**config.mk**
```make
export PLATFORM = asap7
export DESIGN_NAME = app_mul_reconstruct
export DESIGN_NICKNAME = d
export VERILOG_FILES = /design/src/rtl/app_div_pkg.sv /design/src/rtl/app_add.sv /design/src/rtl/app_mul_reconstruct.sv
export SDC_FILE = /design/constraint.sdc
export NUM_CORES = 1
export LEC_CHECK = 0
export ABC_AREA = 1
export BUFFER_PORTS_ARGS = -buffer_cell BUFx2_ASAP7_75t_R
export CAP_MARGIN = 20
export CORE_MARGIN = 0.5
export CORE_UTILIZATION = 60
export CORNER = TC
export DETAILED_ROUTE_END_ITERATION = 8
export GPL_TIMING_DRIVEN = 0
export HOLD_SLACK_MARGIN = 10.0
export PLACE_DENSITY = 0.81
export SYNTH_ARGS = -nofsm -noshare
export SYNTH_HDL_FRONTEND = slang
export SYNTH_SLANG_ARGS = --single-unit
```
**constraint.sdc**
```tcl
# times in ps, capacitances in fF
create_clock -name clk -period 1810 [get_ports clk]
set_input_delay 271.5 -clock clk [delete_from_list [all_inputs] [get_ports clk]]
set_output_delay 271.5 -clock clk [all_outputs]
set_load 5 [all_outputs]
```
**src/rtl/app_div_pkg.sv**
```systemverilog
// app_div_pkg: shared types, widths and adder cell functions for the approximate divider/multiplier path
package app_div_pkg;
  localparam int DW_DEFAULT = 8;
  typedef enum logic [1:0] {IDLE, MAC, RADD, DONE} state_t;
  function automatic logic cell_sum(input logic approx, input logic a, input logic b, input logic c);
    return approx ? a : a ^ b ^ c;
  endfunction
  function automatic logic cell_cout(input logic approx, input logic a, input logic b, input logic c);
    return approx ? b : (a & b) | (a & c) | (b & c);
  endfunction
endpackage

```
**src/rtl/app_add.sv**
```systemverilog
// app_add: W-bit ripple adder whose low APPROX_BITS cells are approximate; carry-out discarded
// Ports: a, b (W) addends; s (W) sum mod 2^W
module app_add
  import app_div_pkg::*;
#(
  parameter int W = 16,
  parameter int APPROX_BITS = 0
) (
  input  logic [W-1:0] a,
  input  logic [W-1:0] b,
  output logic [W-1:0] s
);
  logic [W-1:0] w_c;
  assign w_c[0] = 1'b0;
  for (genvar i = 0; i < W; i++) begin : g_cell
    assign s[i] = cell_sum(i < APPROX_BITS, a[i], b[i], w_c[i]);
    if (i > 0) begin : g_carry
      assign w_c[i] = cell_cout((i - 1) < APPROX_BITS, a[i-1], b[i-1], w_c[i-1]);
    end
  end
endmodule

```
**src/rtl/app_mul_reconstruct.sv**
```systemverilog
// app_mul_reconstruct: sequential MSB-first shift-add multiplier rebuilding p = q*y + r
// Ports: clk, rst_n (sync, active-low); in_valid/in_ready with q, y, r (DW);
//        out_valid/out_ready with p (2*DW), zero whenever out_valid is low
module app_mul_reconstruct
  import app_div_pkg::*;
#(
  parameter int DW = DW_DEFAULT,
  parameter int APPROX_BITS = 0
) (
  input  logic          clk,
  input  logic          rst_n,
  input  logic          in_valid,
  output logic          in_ready,
  input  logic [DW-1:0] q,
  input  logic [DW-1:0] y,
  input  logic [DW-1:0] r,
  output logic          out_valid,
  input  logic          out_ready,
  output logic [2*DW-1:0] p
);
  localparam int CW = (DW > 1) ? $clog2(DW) : 1;
  state_t r_state, w_next;
  logic [CW-1:0] r_cnt;
  logic [DW-1:0] r_q, r_y, r_r;
  logic [2*DW-1:0] r_acc, w_a, w_b, w_sum;
  logic w_accept;
  assign in_ready  = r_state == IDLE;
  assign out_valid = r_state == DONE;
  assign p         = out_valid ? r_acc : '0;
  assign w_accept  = in_valid & in_ready;
  // MAC shifts the accumulator and adds y for the current quotient bit; RADD folds in the remainder
  assign w_a = (r_state == RADD) ? r_acc : {r_acc[2*DW-2:0], 1'b0};
  assign w_b = (r_state == RADD) ? {{DW{1'b0}}, r_r} : (r_q[r_cnt] ? {{DW{1'b0}}, r_y} : '0);
  app_add #(.W(2*DW), .APPROX_BITS(APPROX_BITS)) u_add (.a(w_a), .b(w_b), .s(w_sum));
  always_comb begin
    w_next = r_state;
    case (r_state)
      IDLE:    w_next = in_valid ? MAC : IDLE;
      MAC:     w_next = (r_cnt == '0) ? RADD : MAC;
      RADD:    w_next = DONE;
      DONE:    w_next = out_ready ? IDLE : DONE;
      default: w_next = IDLE;
    endcase
  end
  always_ff @(posedge clk) begin
    if (!rst_n) begin
      r_state <= IDLE;
      r_cnt   <= '0;
      r_q     <= '0;
      r_y     <= '0;
      r_r     <= '0;
      r_acc   <= '0;
    end else begin
      r_state <= w_next;
      if (w_accept) begin
        r_q   <= q;
        r_y   <= y;
        r_r   <= r;
        r_acc <= '0;
        r_cnt <= CW'(DW - 1);
      end else begin
        if (r_state == MAC || r_state == RADD) r_acc <= w_sum;
        if (r_state == MAC) r_cnt <= r_cnt - 1'b1;
      end
    end
  end
endmodule
```
**asap7_excerpts/config.mk**
```make
# Excerpt of asap7/config.mk
# The design's config.mk overrides what is set with ?=.
export DONT_USE_CELLS          = *x1p*_ASAP7* *xp*_ASAP7*
export DONT_USE_CELLS          += SDF* ICG*
export IO_PLACER_H             ?= M4
export IO_PLACER_V             ?= M5
export MIN_ROUTING_LAYER       ?= M2
export MIN_CLK_ROUTING_LAYER   ?= M4
export MAX_ROUTING_LAYER       ?= M7
```
**asap7_excerpts/tech.lef**
```lef
# Excerpt of asap7/lef/asap7_tech_1x_201209.lef
LAYER M2
  TYPE ROUTING ;
  DIRECTION HORIZONTAL ;
  WIDTH 0.018 ;
  PITCH 0.045 0.036 ;
END M2
LAYER M3
  TYPE ROUTING ;
  DIRECTION VERTICAL ;
  PITCH 0.036 ;
  WIDTH 0.018 ;
END M3
LAYER M4
  TYPE ROUTING ;
  DIRECTION HORIZONTAL ;
  PITCH 0.048 ;
  WIDTH 0.024 ;
END M4
LAYER M5
  TYPE ROUTING ;
  DIRECTION VERTICAL ;
  PITCH 0.048 ;
  WIDTH 0.024 ;
END M5
LAYER M6
  TYPE ROUTING ;
  DIRECTION HORIZONTAL ;
  PITCH 0.064 ;
  WIDTH 0.032 ;
END M6
LAYER M7
  TYPE ROUTING ;
  DIRECTION VERTICAL ;
  PITCH 0.064 ;
  WIDTH 0.032 ;
  TYPE ROUTING ;
  DIRECTION VERTICAL ;
END M7
# Excerpt of asap7/lef/asap7sc7p5t_28_R_1x_220121a.lef
SITE asap7sc7p5t
  CLASS CORE ;
  SIZE 0.054 BY 0.270 ;
END asap7sc7p5t
```
**asap7_excerpts/setRC.tcl**
```tcl
# Excerpt of asap7/setRC.tcl
# Resistance in kohm and capacitance in fF, per um of wire. Final timing uses extracted values instead.
set_layer_rc -layer M2 -resistance 4.62311E-02 -capacitance 1.84542E-01
set_layer_rc -layer M3 -resistance 3.63251E-02 -capacitance 1.53955E-01
set_layer_rc -layer M4 -resistance 2.03083E-02 -capacitance 1.89434E-01
set_layer_rc -layer M5 -resistance 1.93005E-02 -capacitance 1.71593E-01
set_layer_rc -layer M6 -resistance 1.18619E-02 -capacitance 1.76146E-01
set_layer_rc -layer M7 -resistance 1.25311E-02 -capacitance 1.47030E-01
set_wire_rc -signal -resistance 3.23151E-02 -capacitance 1.73323E-01
set_wire_rc -clock -resistance 5.13971E-02 -capacitance 1.44549E-01
```
**asap7_excerpts/cells.lib**
```liberty
/* Parts of the Liberty data used for synthesis and timing (excerpt, values as in the source). It
   holds, for a selection of cell families, the type with the most total area after synthesis of run
   1. It also covers part of the worst setup path after layout of run 1. Some of that path's arcs
   have their delay table, with only the index points near the path's slews and loads. Of an arc's
   conditions, only those that set its delay on the path are kept. Further tables are examples, with
   their first few index points only. Units and nominal conditions, the same in each file, are given
   once. Everything else is left out. */
/* asap7/lib/NLDM/asap7sc7p5t_AO_RVT_TT_nldm_211120.lib.gz */
library (asap7sc7p5t_AO_RVT_TT_nldm_211120) {
  delay_model : table_lookup;
  capacitive_load_unit (1,ff);
  leakage_power_unit : "1pW";
  time_unit : "1ps";
  voltage_unit : "1V";
  input_threshold_pct_fall : 50;
  input_threshold_pct_rise : 50;
  nom_temperature : 25;
  nom_voltage : 0.7;
  output_threshold_pct_fall : 50;
  output_threshold_pct_rise : 50;
  slew_lower_threshold_pct_fall : 10;
  slew_lower_threshold_pct_rise : 10;
  slew_upper_threshold_pct_fall : 90;
  slew_upper_threshold_pct_rise : 90;
  operating_conditions (PVT_0P7V_25C) {
    process : 1;
    temperature : 25;
    voltage : 0.7;
  }
  lu_table_template (delay_template_7x7_x1) {
    variable_1 : input_net_transition;
    variable_2 : total_output_net_capacitance;
  }
  cell (AO22x1_ASAP7_75t_R) {
    area : 0.13122;
    pin (Y) {
      direction : output;
      function : "(A1 * A2) + (B1 * B2)";
      max_capacitance : 46.08;
      timing () {
        related_pin : "B1";
        timing_sense : positive_unate;
        timing_type : combinational;
        when : "(!A1 * A2 * B2)";
        cell_fall (delay_template_7x7_x1) {
          index_1 ("10, 20, 40");
          index_2 ("1.44, 2.88");
          values ( \
            "29.4411, 35.0247", \
            "32.7635, 38.3066", \
            "38.9376, 44.5293" \
          );
        }
      }
    }
    pin (A1) {
      direction : input;
      capacitance : 0.373286;
    }
    pin (A2) {
      direction : input;
      capacitance : 0.408576;
    }
    pin (B1) {
      direction : input;
      capacitance : 0.396932;
    }
    pin (B2) {
      direction : input;
      capacitance : 0.423442;
    }
  }
  cell (AOI21x1_ASAP7_75t_R) {
    area : 0.11664;
    leakage_power () {
      value : 126.959;
    }
    pin (Y) {
      direction : output;
      function : "(!A1 * !B) + (!A2 * !B)";
      max_capacitance : 23.04;
    }
    pin (A1) {
      direction : input;
      capacitance : 1.11252;
    }
    pin (A2) {
      direction : input;
      capacitance : 0.963289;
    }
    pin (B) {
      direction : input;
      capacitance : 1.13437;
    }
  }
}
/* asap7/lib/NLDM/asap7sc7p5t_INVBUF_RVT_TT_nldm_220122.lib.gz */
library (asap7sc7p5t_INVBUF_RVT_TT_nldm_211120) {
  lu_table_template (delay_template_7x7_x1) {
    variable_1 : input_net_transition;
    variable_2 : total_output_net_capacitance;
  }
  cell (INVx1_ASAP7_75t_R) {
    area : 0.04374;
    pin (Y) {
      direction : output;
      function : "!A";
      max_capacitance : 46.08;
      timing () {
        related_pin : "A";
        timing_sense : negative_unate;
        timing_type : combinational;
        cell_fall (delay_template_7x7_x1) {
          index_1 ("20, 40, 80, 160");
          index_2 ("1.44, 2.88, 5.76");
          values ( \
            "13.3743, 18.4017, 27.697", \
            "17.8226, 24.5832, 35.049", \
            "23.7179, 33.1966, 47.1425", \
            "31.2389, 44.3655, 63.7283" \
          );
        }
      }
    }
    pin (A) {
      direction : input;
      capacitance : 0.619928;
    }
  }
}
/* asap7/lib/NLDM/asap7sc7p5t_OA_RVT_TT_nldm_211120.lib.gz */
library (asap7sc7p5t_OA_RVT_TT_nldm_211120) {
  lu_table_template (delay_template_7x7_x1) {
    variable_1 : input_net_transition;
    variable_2 : total_output_net_capacitance;
  }
  power_lut_template (power_template_7x7_x1) {
    variable_1 : input_transition_time;
    variable_2 : total_output_net_capacitance;
  }
  cell (OA211x2_ASAP7_75t_R) {
    area : 0.11664;
    pin (Y) {
      direction : output;
      function : "(A1 * B * C) + (A2 * B * C)";
      max_capacitance : 92.16;
      timing () {
        related_pin : "B";
        timing_sense : positive_unate;
        timing_type : combinational;
        when : "(A1 * !A2 * C)";
        cell_rise (delay_template_7x7_x1) {
          index_1 ("20, 40");
          index_2 ("1.44, 2.88");
          values ( \
            "30.5514, 34.6914", \
            "35.2752, 39.3389" \
          );
        }
      }
    }
    pin (A1) {
      direction : input;
      capacitance : 0.488092;
    }
    pin (A2) {
      direction : input;
      capacitance : 0.516908;
    }
    pin (B) {
      direction : input;
      capacitance : 0.393812;
    }
    pin (C) {
      direction : input;
      capacitance : 0.404454;
    }
  }
  cell (OA21x2_ASAP7_75t_R) {
    area : 0.10206;
    leakage_power () {
      value : 177.822;
    }
    pin (Y) {
      direction : output;
      function : "(A1 * B) + (A2 * B)";
      max_capacitance : 92.16;
      internal_power () {
        related_pin : "B";
        when : "(!A1 * A2)";
        rise_power (power_template_7x7_x1) {
          index_1 ("5, 10, 20");
          index_2 ("1.44, 2.88, 5.76");
          values ( \
            "0.171632, 0.179926, 0.188341", \
            "0.167973, 0.176017, 0.184647", \
            "0.163838, 0.167562, 0.176935" \
          );
        }
      }
    }
    pin (A1) {
      direction : input;
      capacitance : 0.554684;
    }
    pin (A2) {
      direction : input;
      capacitance : 0.584891;
    }
    pin (B) {
      direction : input;
      capacitance : 0.572654;
    }
  }
}
/* asap7/lib/NLDM/asap7sc7p5t_SEQ_RVT_TT_nldm_220123.lib */
library (asap7sc7p5t_SEQ_RVT_TT_nldm_220123) {
  lu_table_template (delay_template_7x7) {
    variable_1 : input_net_transition;
    variable_2 : total_output_net_capacitance;
  }
  power_lut_template (passive_power_template_7x1) {
    variable_1 : input_transition_time;
  }
  cell (DFFHQNx1_ASAP7_75t_R) {
    area : 0.2916;
    leakage_power () {
      value : 229.737;
    }
    pin (QN) {
      direction : output;
      function : "IQN";
      max_capacitance : 46.08;
      timing () {
        related_pin : "CLK";
        timing_sense : non_unate;
        timing_type : rising_edge;
        cell_rise (delay_template_7x7) {
          index_1 ("20, 40, 80");
          index_2 ("2.88, 5.76, 11.52");
          values ( \
            "64.6866, 77.9935, 101.628", \
            "70.0953, 83.3979, 107.046", \
            "77.5282, 90.8352, 114.478" \
          );
        }
      }
    }
    pin (CLK) {
      direction : input;
      capacitance : 0.474736;
      internal_power () {
        when : "(!D * !QN)";
        fall_power (passive_power_template_7x1) {
          index_1 ("5, 10, 20");
          values ( \
            "0.573837, 0.570405, 0.564506" \
          );
        }
      }
    }
    pin (D) {
      direction : input;
      capacitance : 0.558822;
    }
    ff (IQN,IQNN) {
      clocked_on : "CLK";
      next_state : "!D";
    }
  }
}
/* asap7/lib/NLDM/asap7sc7p5t_SIMPLE_RVT_TT_nldm_211120.lib.gz */
library (asap7sc7p5t_SIMPLE_RVT_TT_nldm_211120) {
  lu_table_template (delay_template_7x7_x1) {
    variable_1 : input_net_transition;
    variable_2 : total_output_net_capacitance;
  }
  cell (FAx1_ASAP7_75t_R) {
    area : 0.20412;
    pin (CON) {
      direction : output;
      function : "(!A * !B) + (!A * !CI) + (!B * !CI)";
      max_capacitance : 46.08;
      timing () {
        related_pin : "CI";
        timing_sense : negative_unate;
        timing_type : combinational;
        when : "(!A * B)";
        cell_rise (delay_template_7x7_x1) {
          index_1 ("10, 20, 40");
          index_2 ("0.72, 1.44, 2.88, 5.76");
          values ( \
            "20.0723, 25.8776, 37.3081, 60.1437", \
            "23.0903, 28.9828, 40.3977, 63.193", \
            "29.4827, 35.5839, 47.0042, 69.6555" \
          );
        }
      }
    }
    pin (SN) {
      direction : output;
      function : "(A * B * !CI) + (A * !B * CI) + (!A * B * CI) + (!A * !B * !CI)";
      max_capacitance : 46.08;
    }
    pin (A) {
      direction : input;
      capacitance : 1.82696;
    }
    pin (B) {
      direction : input;
      capacitance : 1.99671;
    }
    pin (CI) {
      direction : input;
      capacitance : 1.49446;
    }
  }
  cell (NAND3x2_ASAP7_75t_R) {
    area : 0.2916;
    pin (Y) {
      direction : output;
      function : "(!A) + (!B) + (!C)";
      max_capacitance : 92.16;
      timing () {
        related_pin : "A";
        timing_sense : negative_unate;
        timing_type : combinational;
        cell_rise (delay_template_7x7_x1) {
          index_1 ("40, 80");
          index_2 ("1.44, 2.88, 5.76");
          values ( \
            "19.9792, 24.3837, 31.6093", \
            "27.0679, 33.1407, 42.8769" \
          );
        }
      }
    }
    pin (A) {
      direction : input;
      capacitance : 2.64384;
    }
    pin (B) {
      direction : input;
      capacitance : 2.58437;
    }
    pin (C) {
      direction : input;
      capacitance : 2.38467;
    }
  }
  cell (NOR3x1_ASAP7_75t_R) {
    area : 0.16038;
    pin (Y) {
      direction : output;
      function : "(!A * !B * !C)";
      max_capacitance : 46.08;
      timing () {
        related_pin : "A";
        timing_sense : negative_unate;
        timing_type : combinational;
        cell_fall (delay_template_7x7_x1) {
          index_1 ("20, 40");
          index_2 ("0.72, 1.44, 2.88");
          values ( \
            "13.0715, 16.1143, 21.1043", \
            "17.0193, 21.0426, 27.5127" \
          );
        }
      }
    }
    pin (A) {
      direction : input;
      capacitance : 1.31584;
    }
    pin (B) {
      direction : input;
      capacitance : 1.27821;
    }
    pin (C) {
      direction : input;
      capacitance : 1.2352;
    }
  }
}
```
# The excerpt's cells in the synthesized netlist of run 1
# synth_cells_by_type
lib_cell	count	area_um2
DFFHQNx1	45	13.122
OA21x2	59	6.022
AOI21x1	24	2.799
INVx1	45	1.968
FAx1	7	1.429
AO22x1	7	0.919
NOR3x1	2	0.321
NAND3x2	1	0.292
OA211x2	2	0.233
types not in the excerpt (21)	134	14.157
all cells	326	41.261

# Slew, load and delay along the final worst setup path of run 1
# With extracted wires. A load is pins plus wire; the timer also models wire resistance, so a delay can differ from the table's value at that load.
# layout_launch
kind	reg-to-reg
launch_clk_at_ps	56.0
# layout_arcs
lib_cell	arc	edges	input_wire_delay_ps	in_slew_ps	fanout	output_load_fF	arc_delay_ps	out_arrival_ps
DFFHQNx1	CLK to QN	rise to rise	0.0	45.7	6	4.52	78.6	134.6
INVx1	A to Y	rise to fall	0.2	52.4	5	3.76	30.7	165.4
OA21x2	A2 to Y	fall to fall	0.2	37.6	1	1.34	33.3	198.9
OAI21x1	B to Y	fall to rise	0.1	11.5	1	0.68	7.9	206.9
OA211x2	B to Y	rise to rise	0.1	20.1	1	1.13	29.6	236.6
OAI21x1	A2 to Y	rise to fall	0.1	13.0	8	5.03	21.7	258.5
AO22x1	B1 to Y	fall to fall	0.6	38.4	1	2.19	41.3	300.4
FAx1	B to CON	fall to rise	0.2	21.6	1	0.72	25.6	326.2
INVx1	A to Y	rise to fall	0.0	34.5	1	1.60	17.2	343.5
FAx1	CI to CON	fall to rise	0.1	19.3	1	0.66	22.3	365.9
INVx1	A to Y	rise to fall	0.0	34.1	1	1.52	16.8	382.8
FAx1	CI to CON	fall to rise	0.1	18.6	1	0.66	22.2	405.1
INVx1	A to Y	rise to fall	0.0	34.1	1	1.58	17.1	422.1
FAx1	CI to CON	fall to rise	0.1	19.1	1	0.68	22.5	444.8
INVx1	A to Y	rise to fall	0.0	34.4	1	1.54	17.0	461.8
FAx1	CI to CON	fall to rise	0.1	18.8	1	0.75	23.0	484.8
INVx1	A to Y	rise to fall	0.1	35.3	1	1.53	17.1	502.0
FAx1	CI to CON	fall to rise	0.1	19.0	1	0.79	23.3	525.5
INVx1	A to Y	rise to fall	0.1	35.8	1	1.53	17.2	542.8
FAx1	CI to CON	fall to rise	0.1	19.1	3	2.70	38.6	581.4
AOI21x1	B to Y	rise to fall	0.2	65.5	3	4.54	34.1	615.7
NAND3x2	A to Y	fall to rise	0.5	41.4	3	3.14	25.3	641.4
NOR3x1	A to Y	rise to fall	0.3	29.4	2	2.50	22.5	664.1
XOR2x2	A to Y	fall to rise	0.2	28.5	1	0.57	37.0	701.4
OA21x2	A1 to Y	rise to rise	0.0	9.1	1	0.72	20.4	721.8
# layout_path_end
arrival_time_ps	721.9
t_required_ps	1855.0
path_slack_ps	1133.1

==> results of run 1 <==
## layer usage
| layer | vias up | track usage (%) | routed length [um] |
|---|---|---|---|
| M2 | 1459 | 21.8 | 243 |
| M1 | 1148 | - | - |
| M6 | 0 | 0 | 0 |
| M4 | 21 | 2.68 | 49 |
| M7 | - | 0 | 0 |
| M3 | 141 | 21.2 | 346 |
| M5 | 0 | 2.06 | 12 |
## worst max-delay path by stage
stage	endpoint	cells past startpoint
floorplan	r_acc[13]	24
global placement	r_acc[13]	24
detailed placement	r_acc[13]	24
CTS	r_acc[13]	24
global route	r_acc[13]	24
finish	r_acc[13]	24
## critical path, cell delays in order (launching register included)
cell and delay [ps]:
DFFHQNx1 79, INVx1 31, OA21x2 33, OAI21x1 8
OA211x2 30, OAI21x1 22, AO22x1 41, FAx1 26
INVx1 17, FAx1 22, INVx1 17, FAx1 22
INVx1 17, FAx1 22, INVx1 17, FAx1 23
INVx1 17, FAx1 23, INVx1 17, FAx1 39
AOI21x1 34, NAND3x2 25, NOR3x1 22, XOR2x2 37
OA21x2 20
## where the power goes
part / internal, mW / switching [mW]
Sequential: 0.0360 / 0.00323
Clock: 0.00953 / 0.0100
Combinational: 0.0168 / 0.0201
## metrics by stage
| step | instances | instance area, sq um |
|---|---|---|
| 3_5_place_dp | 430 | 46.2 |
| 3_3_place_gp | 430 | 46.2 |
| 5_1_grt | 438 | 47.2 |
| 4_1_cts | 438 | 47.2 |
| 2_1_floorplan | 326 | 41.3 |
| 6_report | 438 | 47.2 |
## final cells by class
class | count | area [sq um] | share of cell area, %
Multi-Input combinational cell | 213 | 23.4 | 49.6
Timing Repair Buffer | 44 | 3.21 | 6.79
Inverter | 50 | 2.43 | 5.16
Tap cell | 60 | 1.75 | 3.71
Sequential cell | 45 | 13.1 | 27.8
Clock inverter | 1 | 0.0729 | 0.154
Buffer | 18 | 2.29 | 4.85
Clock buffer | 7 | 0.919 | 1.95
## cells by family (layout without fill, tap and decap cells)
logic type                 after synthesis  after routing  share of synthesized area [%]
DFF                                     45             45                           31.8
buffers and inverters                   68            120                           11.4
xor gates and xnor gates                 5              5                           1.98
adders and majority gates                7              7                           3.46
AOI/OAI and AO/OA                      127            127                           32.6
and+or+nand+nor                         74             74                           18.7
## Yosys cell counts, types with 9 or more instances
cell type  instances
NOR2x1            23
INVx1             45
BUFx2             11
AND2x2            20
OA21x2            59
DFFHQNx1          45
OAI21x1            9
AO21x1            22
AOI21x1           24
## flip-flops by register name, indices dropped and copies added (netlist names)
signal and cells:
r_cnt 3, r_state 2, r_y 8, r_r 8
r_q 8, r_acc 16
==> impl_metrics.csv, run 1 <==
group,metric,value,unit
run_status,outcome,"finished, final reports clean",
timing,worstMarginPinSlew,73.4,ps
critical_path,reg2regPathDepth,24,
timing,fmax,1480,MHz
power,peakVddDrop,669,uV
clock_tree,cts_hold_buf,0,
yosys,ys.flop_type,"DFFHQNx1",
floorplan,start_util,62.1,%
layout,area_growth,14.4,%
critical_path,cp_max_fo,8,
worst_hold_path,timing.hold.worst.class,"reg2reg",
yosys,synthArstFlopShare,0,%
clock_tree,clock_sinks,45,
routing,wl_per_cell,1.49,um
timing,period_share,37.4,%
timing,period_needed,677,ps
clock_tree,clkLatencyLatePin,57,ps
clock_tree,cts_tree,"done",
routing,drt_iter0_drc,21,
yosys,synth_top_area_cell,"DFFHQNx1",
critical_path,critPathKind,"reg2reg",
yosys,synthTopCellsByArea,"DFFHQNx1 32%, OA21x2 15%, AOI21x1 6.8%, NOR2x1 4.9%, INVx1 4.8%",
layout,nets,412,
routing,drt-total-wl,652,um
routing,via_per_inst,6.32,
layout,layout-drive-gt1-share,46.0,%
global_route,grt_pass1_wl,1130,um
yosys,yosysSeqAreaShare,31.8,%
yosys,synth_cells,326,
global_route,gr-total-overflow,0,
timing,fin_ws,1133,ps
layout,final_cell_mix,"60 x BUFx2, 59 x OA21x2, 45 x INVx1, 45 x DFFHQNx1, 24 x AOI21x1",
yosys,netlist_area,41.3,sq um
routing,first_pass_iters,3,
yosys,syn_avg_cell_area,0.127,sq um
critical_path,crit_path_end_kind,"register",
global_route,grt_pass1_vias,2676,
worst_hold_path,worstHoldStart,"r_y[0]",
floorplan,dieArea,86.3,sq um
clock_tree,path_clk_slew,46,ps
timing,finClkSkew,7.07,ps
critical_path,worst_setup_path_start_kind,"register",
placed_design,pre_cts_slack,1132,ps
power,power_density,2030,nW/um^2
yosys,synth_top_area_share,31.8,%
yosys,synth.distinct_cells,30,
floorplan,rows,30,
critical_path,regToRegStartpoint,"r_cnt[0]",
layout,fin_util,71.0,%
timing,grt_setup_unrepaired,"no",
timing,finalMaxSlewViolations,0,
clock_tree,postCtsSetupRepairBufs,0,
layout,diodes,0,
clock_tree,cts-resized-gates,0,
run,cap_violations,0,
clock_tree,cts_max_level,2,
timing,fin_setup_tns,0,ps
timing,setup_viol,0,
power,p_leak,45.0,nW
timing,whs,68.2,ps
worst_hold_path,hold_path_end,"r_acc[0]",
critical_path,crit_start,"r_cnt[0]",
floorplan,die_w,9.29,um
clock_tree,numCtsBuffers,5,
yosys,ys_ff_latch,45,
global_route,grt_max_degree,15,
routing,ant_nets,0,
placed_design,gp_congestion,0.521,
yosys,yosys_warnings,1,
critical_path,reg2reg_to,"r_acc[13]",
worst_hold_path,min_path_cells,3,
layout,layout_commonest_cell,"BUFx2",
timing,finalHoldViolCount,0,
routing,drc_errors,0,
routing,num_vias,2769,
layout,fillerInstances,367,
critical_path,cp.arrival,722,ps
floorplan,die_h,9.29,um
power,power,0.0957,mW
clock_tree,cts_root_buf,"BUFx2",
floorplan,core,66.5,sq um
global_route,track_usage,9.90,%
yosys,syn_nets,361,
critical_path,crit_required,1855,ps
clock_tree,clock_path_buffers,2,
timing,slew-limit-headroom,77.1,%
critical_path,r2r_setup_slack,1133,ps
floorplan,num_io_pins,46,
placed_design,post-dp-hpwl,521,um
placed_design,place.port_buffers,44,
Power figures use the tool's default switching activity.
==> run 2: changes to the inputs <==
Settings changed: ABC_AREA 1 to 0, CORE_UTILIZATION 60 to 58, PLACE_DENSITY 0.81 to 0.79.
Clock period 1810 ps to 680 ps, I/O delays scaled along.
==> impl_metrics.csv, run 2 <==
group,metric,value,unit
yosys,synth_xor_area_share,2.02,%
yosys,yosys.area_share.simple,27.3,%
critical_path,cp_max_fo,6,
yosys,syn_nets,355,
layout,layout-drive-gt1-share,44.1,%
clock_tree,clock_sinks,45,
layout,final_cell_mix,"73 x BUFx2, 45 x DFFHQNx1, 44 x NAND2x1, 39 x OA211x2, 25 x INVx1",
routing,dr_wl_m3,383,um
power,power_density,4680,nW/um^2
clock_tree,cts_max_level,2,
yosys,yosysMostFrequentCell,"DFFHQNx1",
placed_design,placed_cells,425,
global_route,grt_pass1_vias,2821,
timing,finalMaxSlewViolations,0,
routing,wl_per_cell,1.68,um
timing,slew-limit-headroom,78.1,%
layout,largest_reg_flops,16,
worst_hold_path,worstHoldStart,"y[5]",
critical_path,crit_path_frequent_cell,"FAx1",
placed_design,place.port_buffers,45,
placed_design,gp_congestion,0.542,
power,p_seq_share,45.5,%
floorplan,start_util,59.8,%
global_route,grt_pass1_wl,1220,um
routing,drt-total-wl,745,um
yosys,ys.flop_type,"DFFHQNx1",
routing,ant_nets,0,
floorplan,dieArea,86.1,sq um
power,switching_share,34.7,%
power,p_int,0.142,mW
clock_tree,numCtsBuffers,5,
layout,fin_util,70.0,%
critical_path,slowest_stage,"DFFHQNx1",
timing,worstMarginPinSlew,70.1,ps
power,peakVddDrop,1310,uV
layout,nets,417,
global_route,track_usage,10.9,%
critical_path,regToRegStartpoint,"r_cnt[0]",
power,power.share.combinational,35.5,%
clock_tree,cts_root_buf,"BUFx2",
timing,period_share,98.7,%
power,power,0.218,mW
yosys,synth.distinct_cells,32,
worst_hold_path,timing.hold.worst.class,"in2reg",
critical_path,crit_required,730,ps
timing,finClkSkew,5.97,ps
routing,wl_m2,296,um
yosys,synthArstFlopShare,0,%
routing,route.m4.wl,50,um
timing,period_needed,671,ps
yosys,synth_top_area_share,33.0,%
yosys,ys_ff_latch,45,
yosys,synth_adder_area_share,3.59,%
critical_path,crit_start,"r_cnt[0]",
timing,fmax,1490,MHz
placed_design,postPlaceCellArea,44.8,sq um
critical_path,crit_path_end_kind,"register",
critical_path,worst_setup_path_start_kind,"register",
run_status,outcome,"finished, final reports clean",
timing,setup_viol,0,
routing,drc_errors,0,
layout,post-route-cell-area,46.5,sq um
timing,whs,69.5,ps
floorplan,core,66.5,sq um
power,power.share.clock,19.0,%
clock_tree,cts_tree,"done",
timing,grt_setup_unrepaired,"yes",
global_route,grt_max_degree,15,
yosys,synthTopCellsByArea,"DFFHQNx1 33%, OA211x2 11%, NAND2x1 9.7%, NOR2x1 5.1%, BUFx2 4.4%",
placed_design,post-dp-hpwl,539,um
power,p_leak,41.3,nW
critical_path,critPathKind,"reg2reg",
routing,via_per_inst,6.90,
yosys,synth_cells,320,
floorplan,die_w,9.28,um
timing,finalHoldViolCount,0,
clock_tree,clkLatencyLatePin,56,ps
floorplan,die_h,9.28,um
yosys,yosys-top-cells-count,"45 x DFFHQNx1, 44 x NAND2x1, 39 x OA211x2",
critical_path,cp.arrival,722,ps
critical_path,critPathMaxStageDelay,60,ps
layout,layout_commonest_cell,"BUFx2",
layout,instances_no_fill,443,
clock_tree,path_clk_slew,44,ps
yosys,syn_avg_cell_area,0.124,sq um
routing,drt_iter0_drc,72,
power,p_sw,0.0755,mW
yosys,netlist_area,39.8,sq um
routing,num_vias,3055,
routing,first_pass_iters,4,
yosys,yosysSeqAreaShare,33.0,%
global_route,gr-total-overflow,0,
clock_tree,clock_path_buffers,2,
layout,top_register,"r_acc",
floorplan,num_io_pins,46,
floorplan,rows,30,
yosys,synth_top_area_cell,"DFFHQNx1",
layout,diodes,0,
yosys,synth_comb_area_leader,"simple AND/OR/NAND/NOR gates",
yosys,yosys_warnings,1,
layout,area_growth,17.0,%
yosys,synth_compound_area_share,25.7,%
run,cap_violations,0,
## run 2: cell count changes after synthesis, sizes merged, moves of 5 or more
| cell | previous run | this run |
|---|---|---|
| OA21 | 59 | 12 |
| OA211 | 2 | 39 |
| NAND2 | 14 | 44 |
| INV | 50 | 28 |
| AOI21 | 24 | 8 |
| AND3 | 4 | 17 |
| AO21 | 24 | 14 |
| AND2 | 20 | 11 |
| BUF | 18 | 26 |
| OAI22 | 0 | 8 |
| AO22 | 7 | 0 |
| OAI21 | 9 | 3 |
| OR3 | 4 | 9 |
## run 2: final timing paths
kind	endpoint	slack, ps	cells after the start
max	r_acc[15]	9	25
min	r_y[5]	70	2
max reg2reg	r_acc[15]	9	25
min reg2reg	r_acc[0]	73	2
## run 2: cell families (layout without fill, tap and decap cells)
kind of cell / Yosys count / in the layout
fa+ha+maj: 7 / 7
compound gates: 89 / 89
xor+xnor: 5 / 5
buf+inv: 54 / 117
flops: 45 / 45
simple gates: 120 / 120
## run 2: worst max-delay path: cells and delay by family, from the launching register on
family / cells / cell delay, ps
compound gates: 4 / 81
xor+xnor: 1 / 38
fa+ha+maj: 7 / 152
flops: 1 / 60
buf+inv: 7 / 137
simple gates: 6 / 193
## run 2: power groups by stage
stage / registers, mW / clock network [mW] / logic (mW)
floorplan: 0.102 / 0 / 0.0666
global placement: 0.103 / 0 / 0.0757
detailed placement: 0.103 / 0 / 0.0763
CTS: 0.0990 / 0.0418 / 0.0786
global route: 0.0997 / 0.0440 / 0.0807
finish: 0.0990 / 0.0413 / 0.0773
## run 2: final cells by class
cell class                 count  area (sq um)
clock inverter                 2         0.146
clock buffer                   6         0.569
sequential                    45          13.1
multi-input combinational    221          23.5
tap                           60          1.75
fill                         389          19.9
timing repair buffer          57          4.33
buffer                        24          1.82
inverter                      28          1.27
## run 2: metrics by stage
stage                     setup WS, ps  TNS, ps
after floorplan                   2.16        0
final                             8.76        0
after global placement           -32.3    -81.4
after global routing             -19.0    -62.4
after detailed placement         -36.5    -96.1
after CTS                         4.37        0
## run 2: metal layers
| layer | share of wire [%] | up-vias | track usage, % |
|---|---|---|---|
| M7 | 0 | - | 0 |
| M3 | 51 | 161 | 22.1 |
| M5 | 2.0 | 0 | 2.17 |
| M2 | 40 | 1656 | 25.9 |
| M1 | - | 1213 | - |
| M4 | 6.7 | 25 | 2.46 |
| M6 | 0 | 0 | 0 |
## run 2: timing repair
item / CTS / global route
pin swaps: 2 / 21
setup buffers: 6 / 6
gates resized for setup: 0 / 2
hold buffers: 0 / 0
setup endpoints to repair: 4 / 3
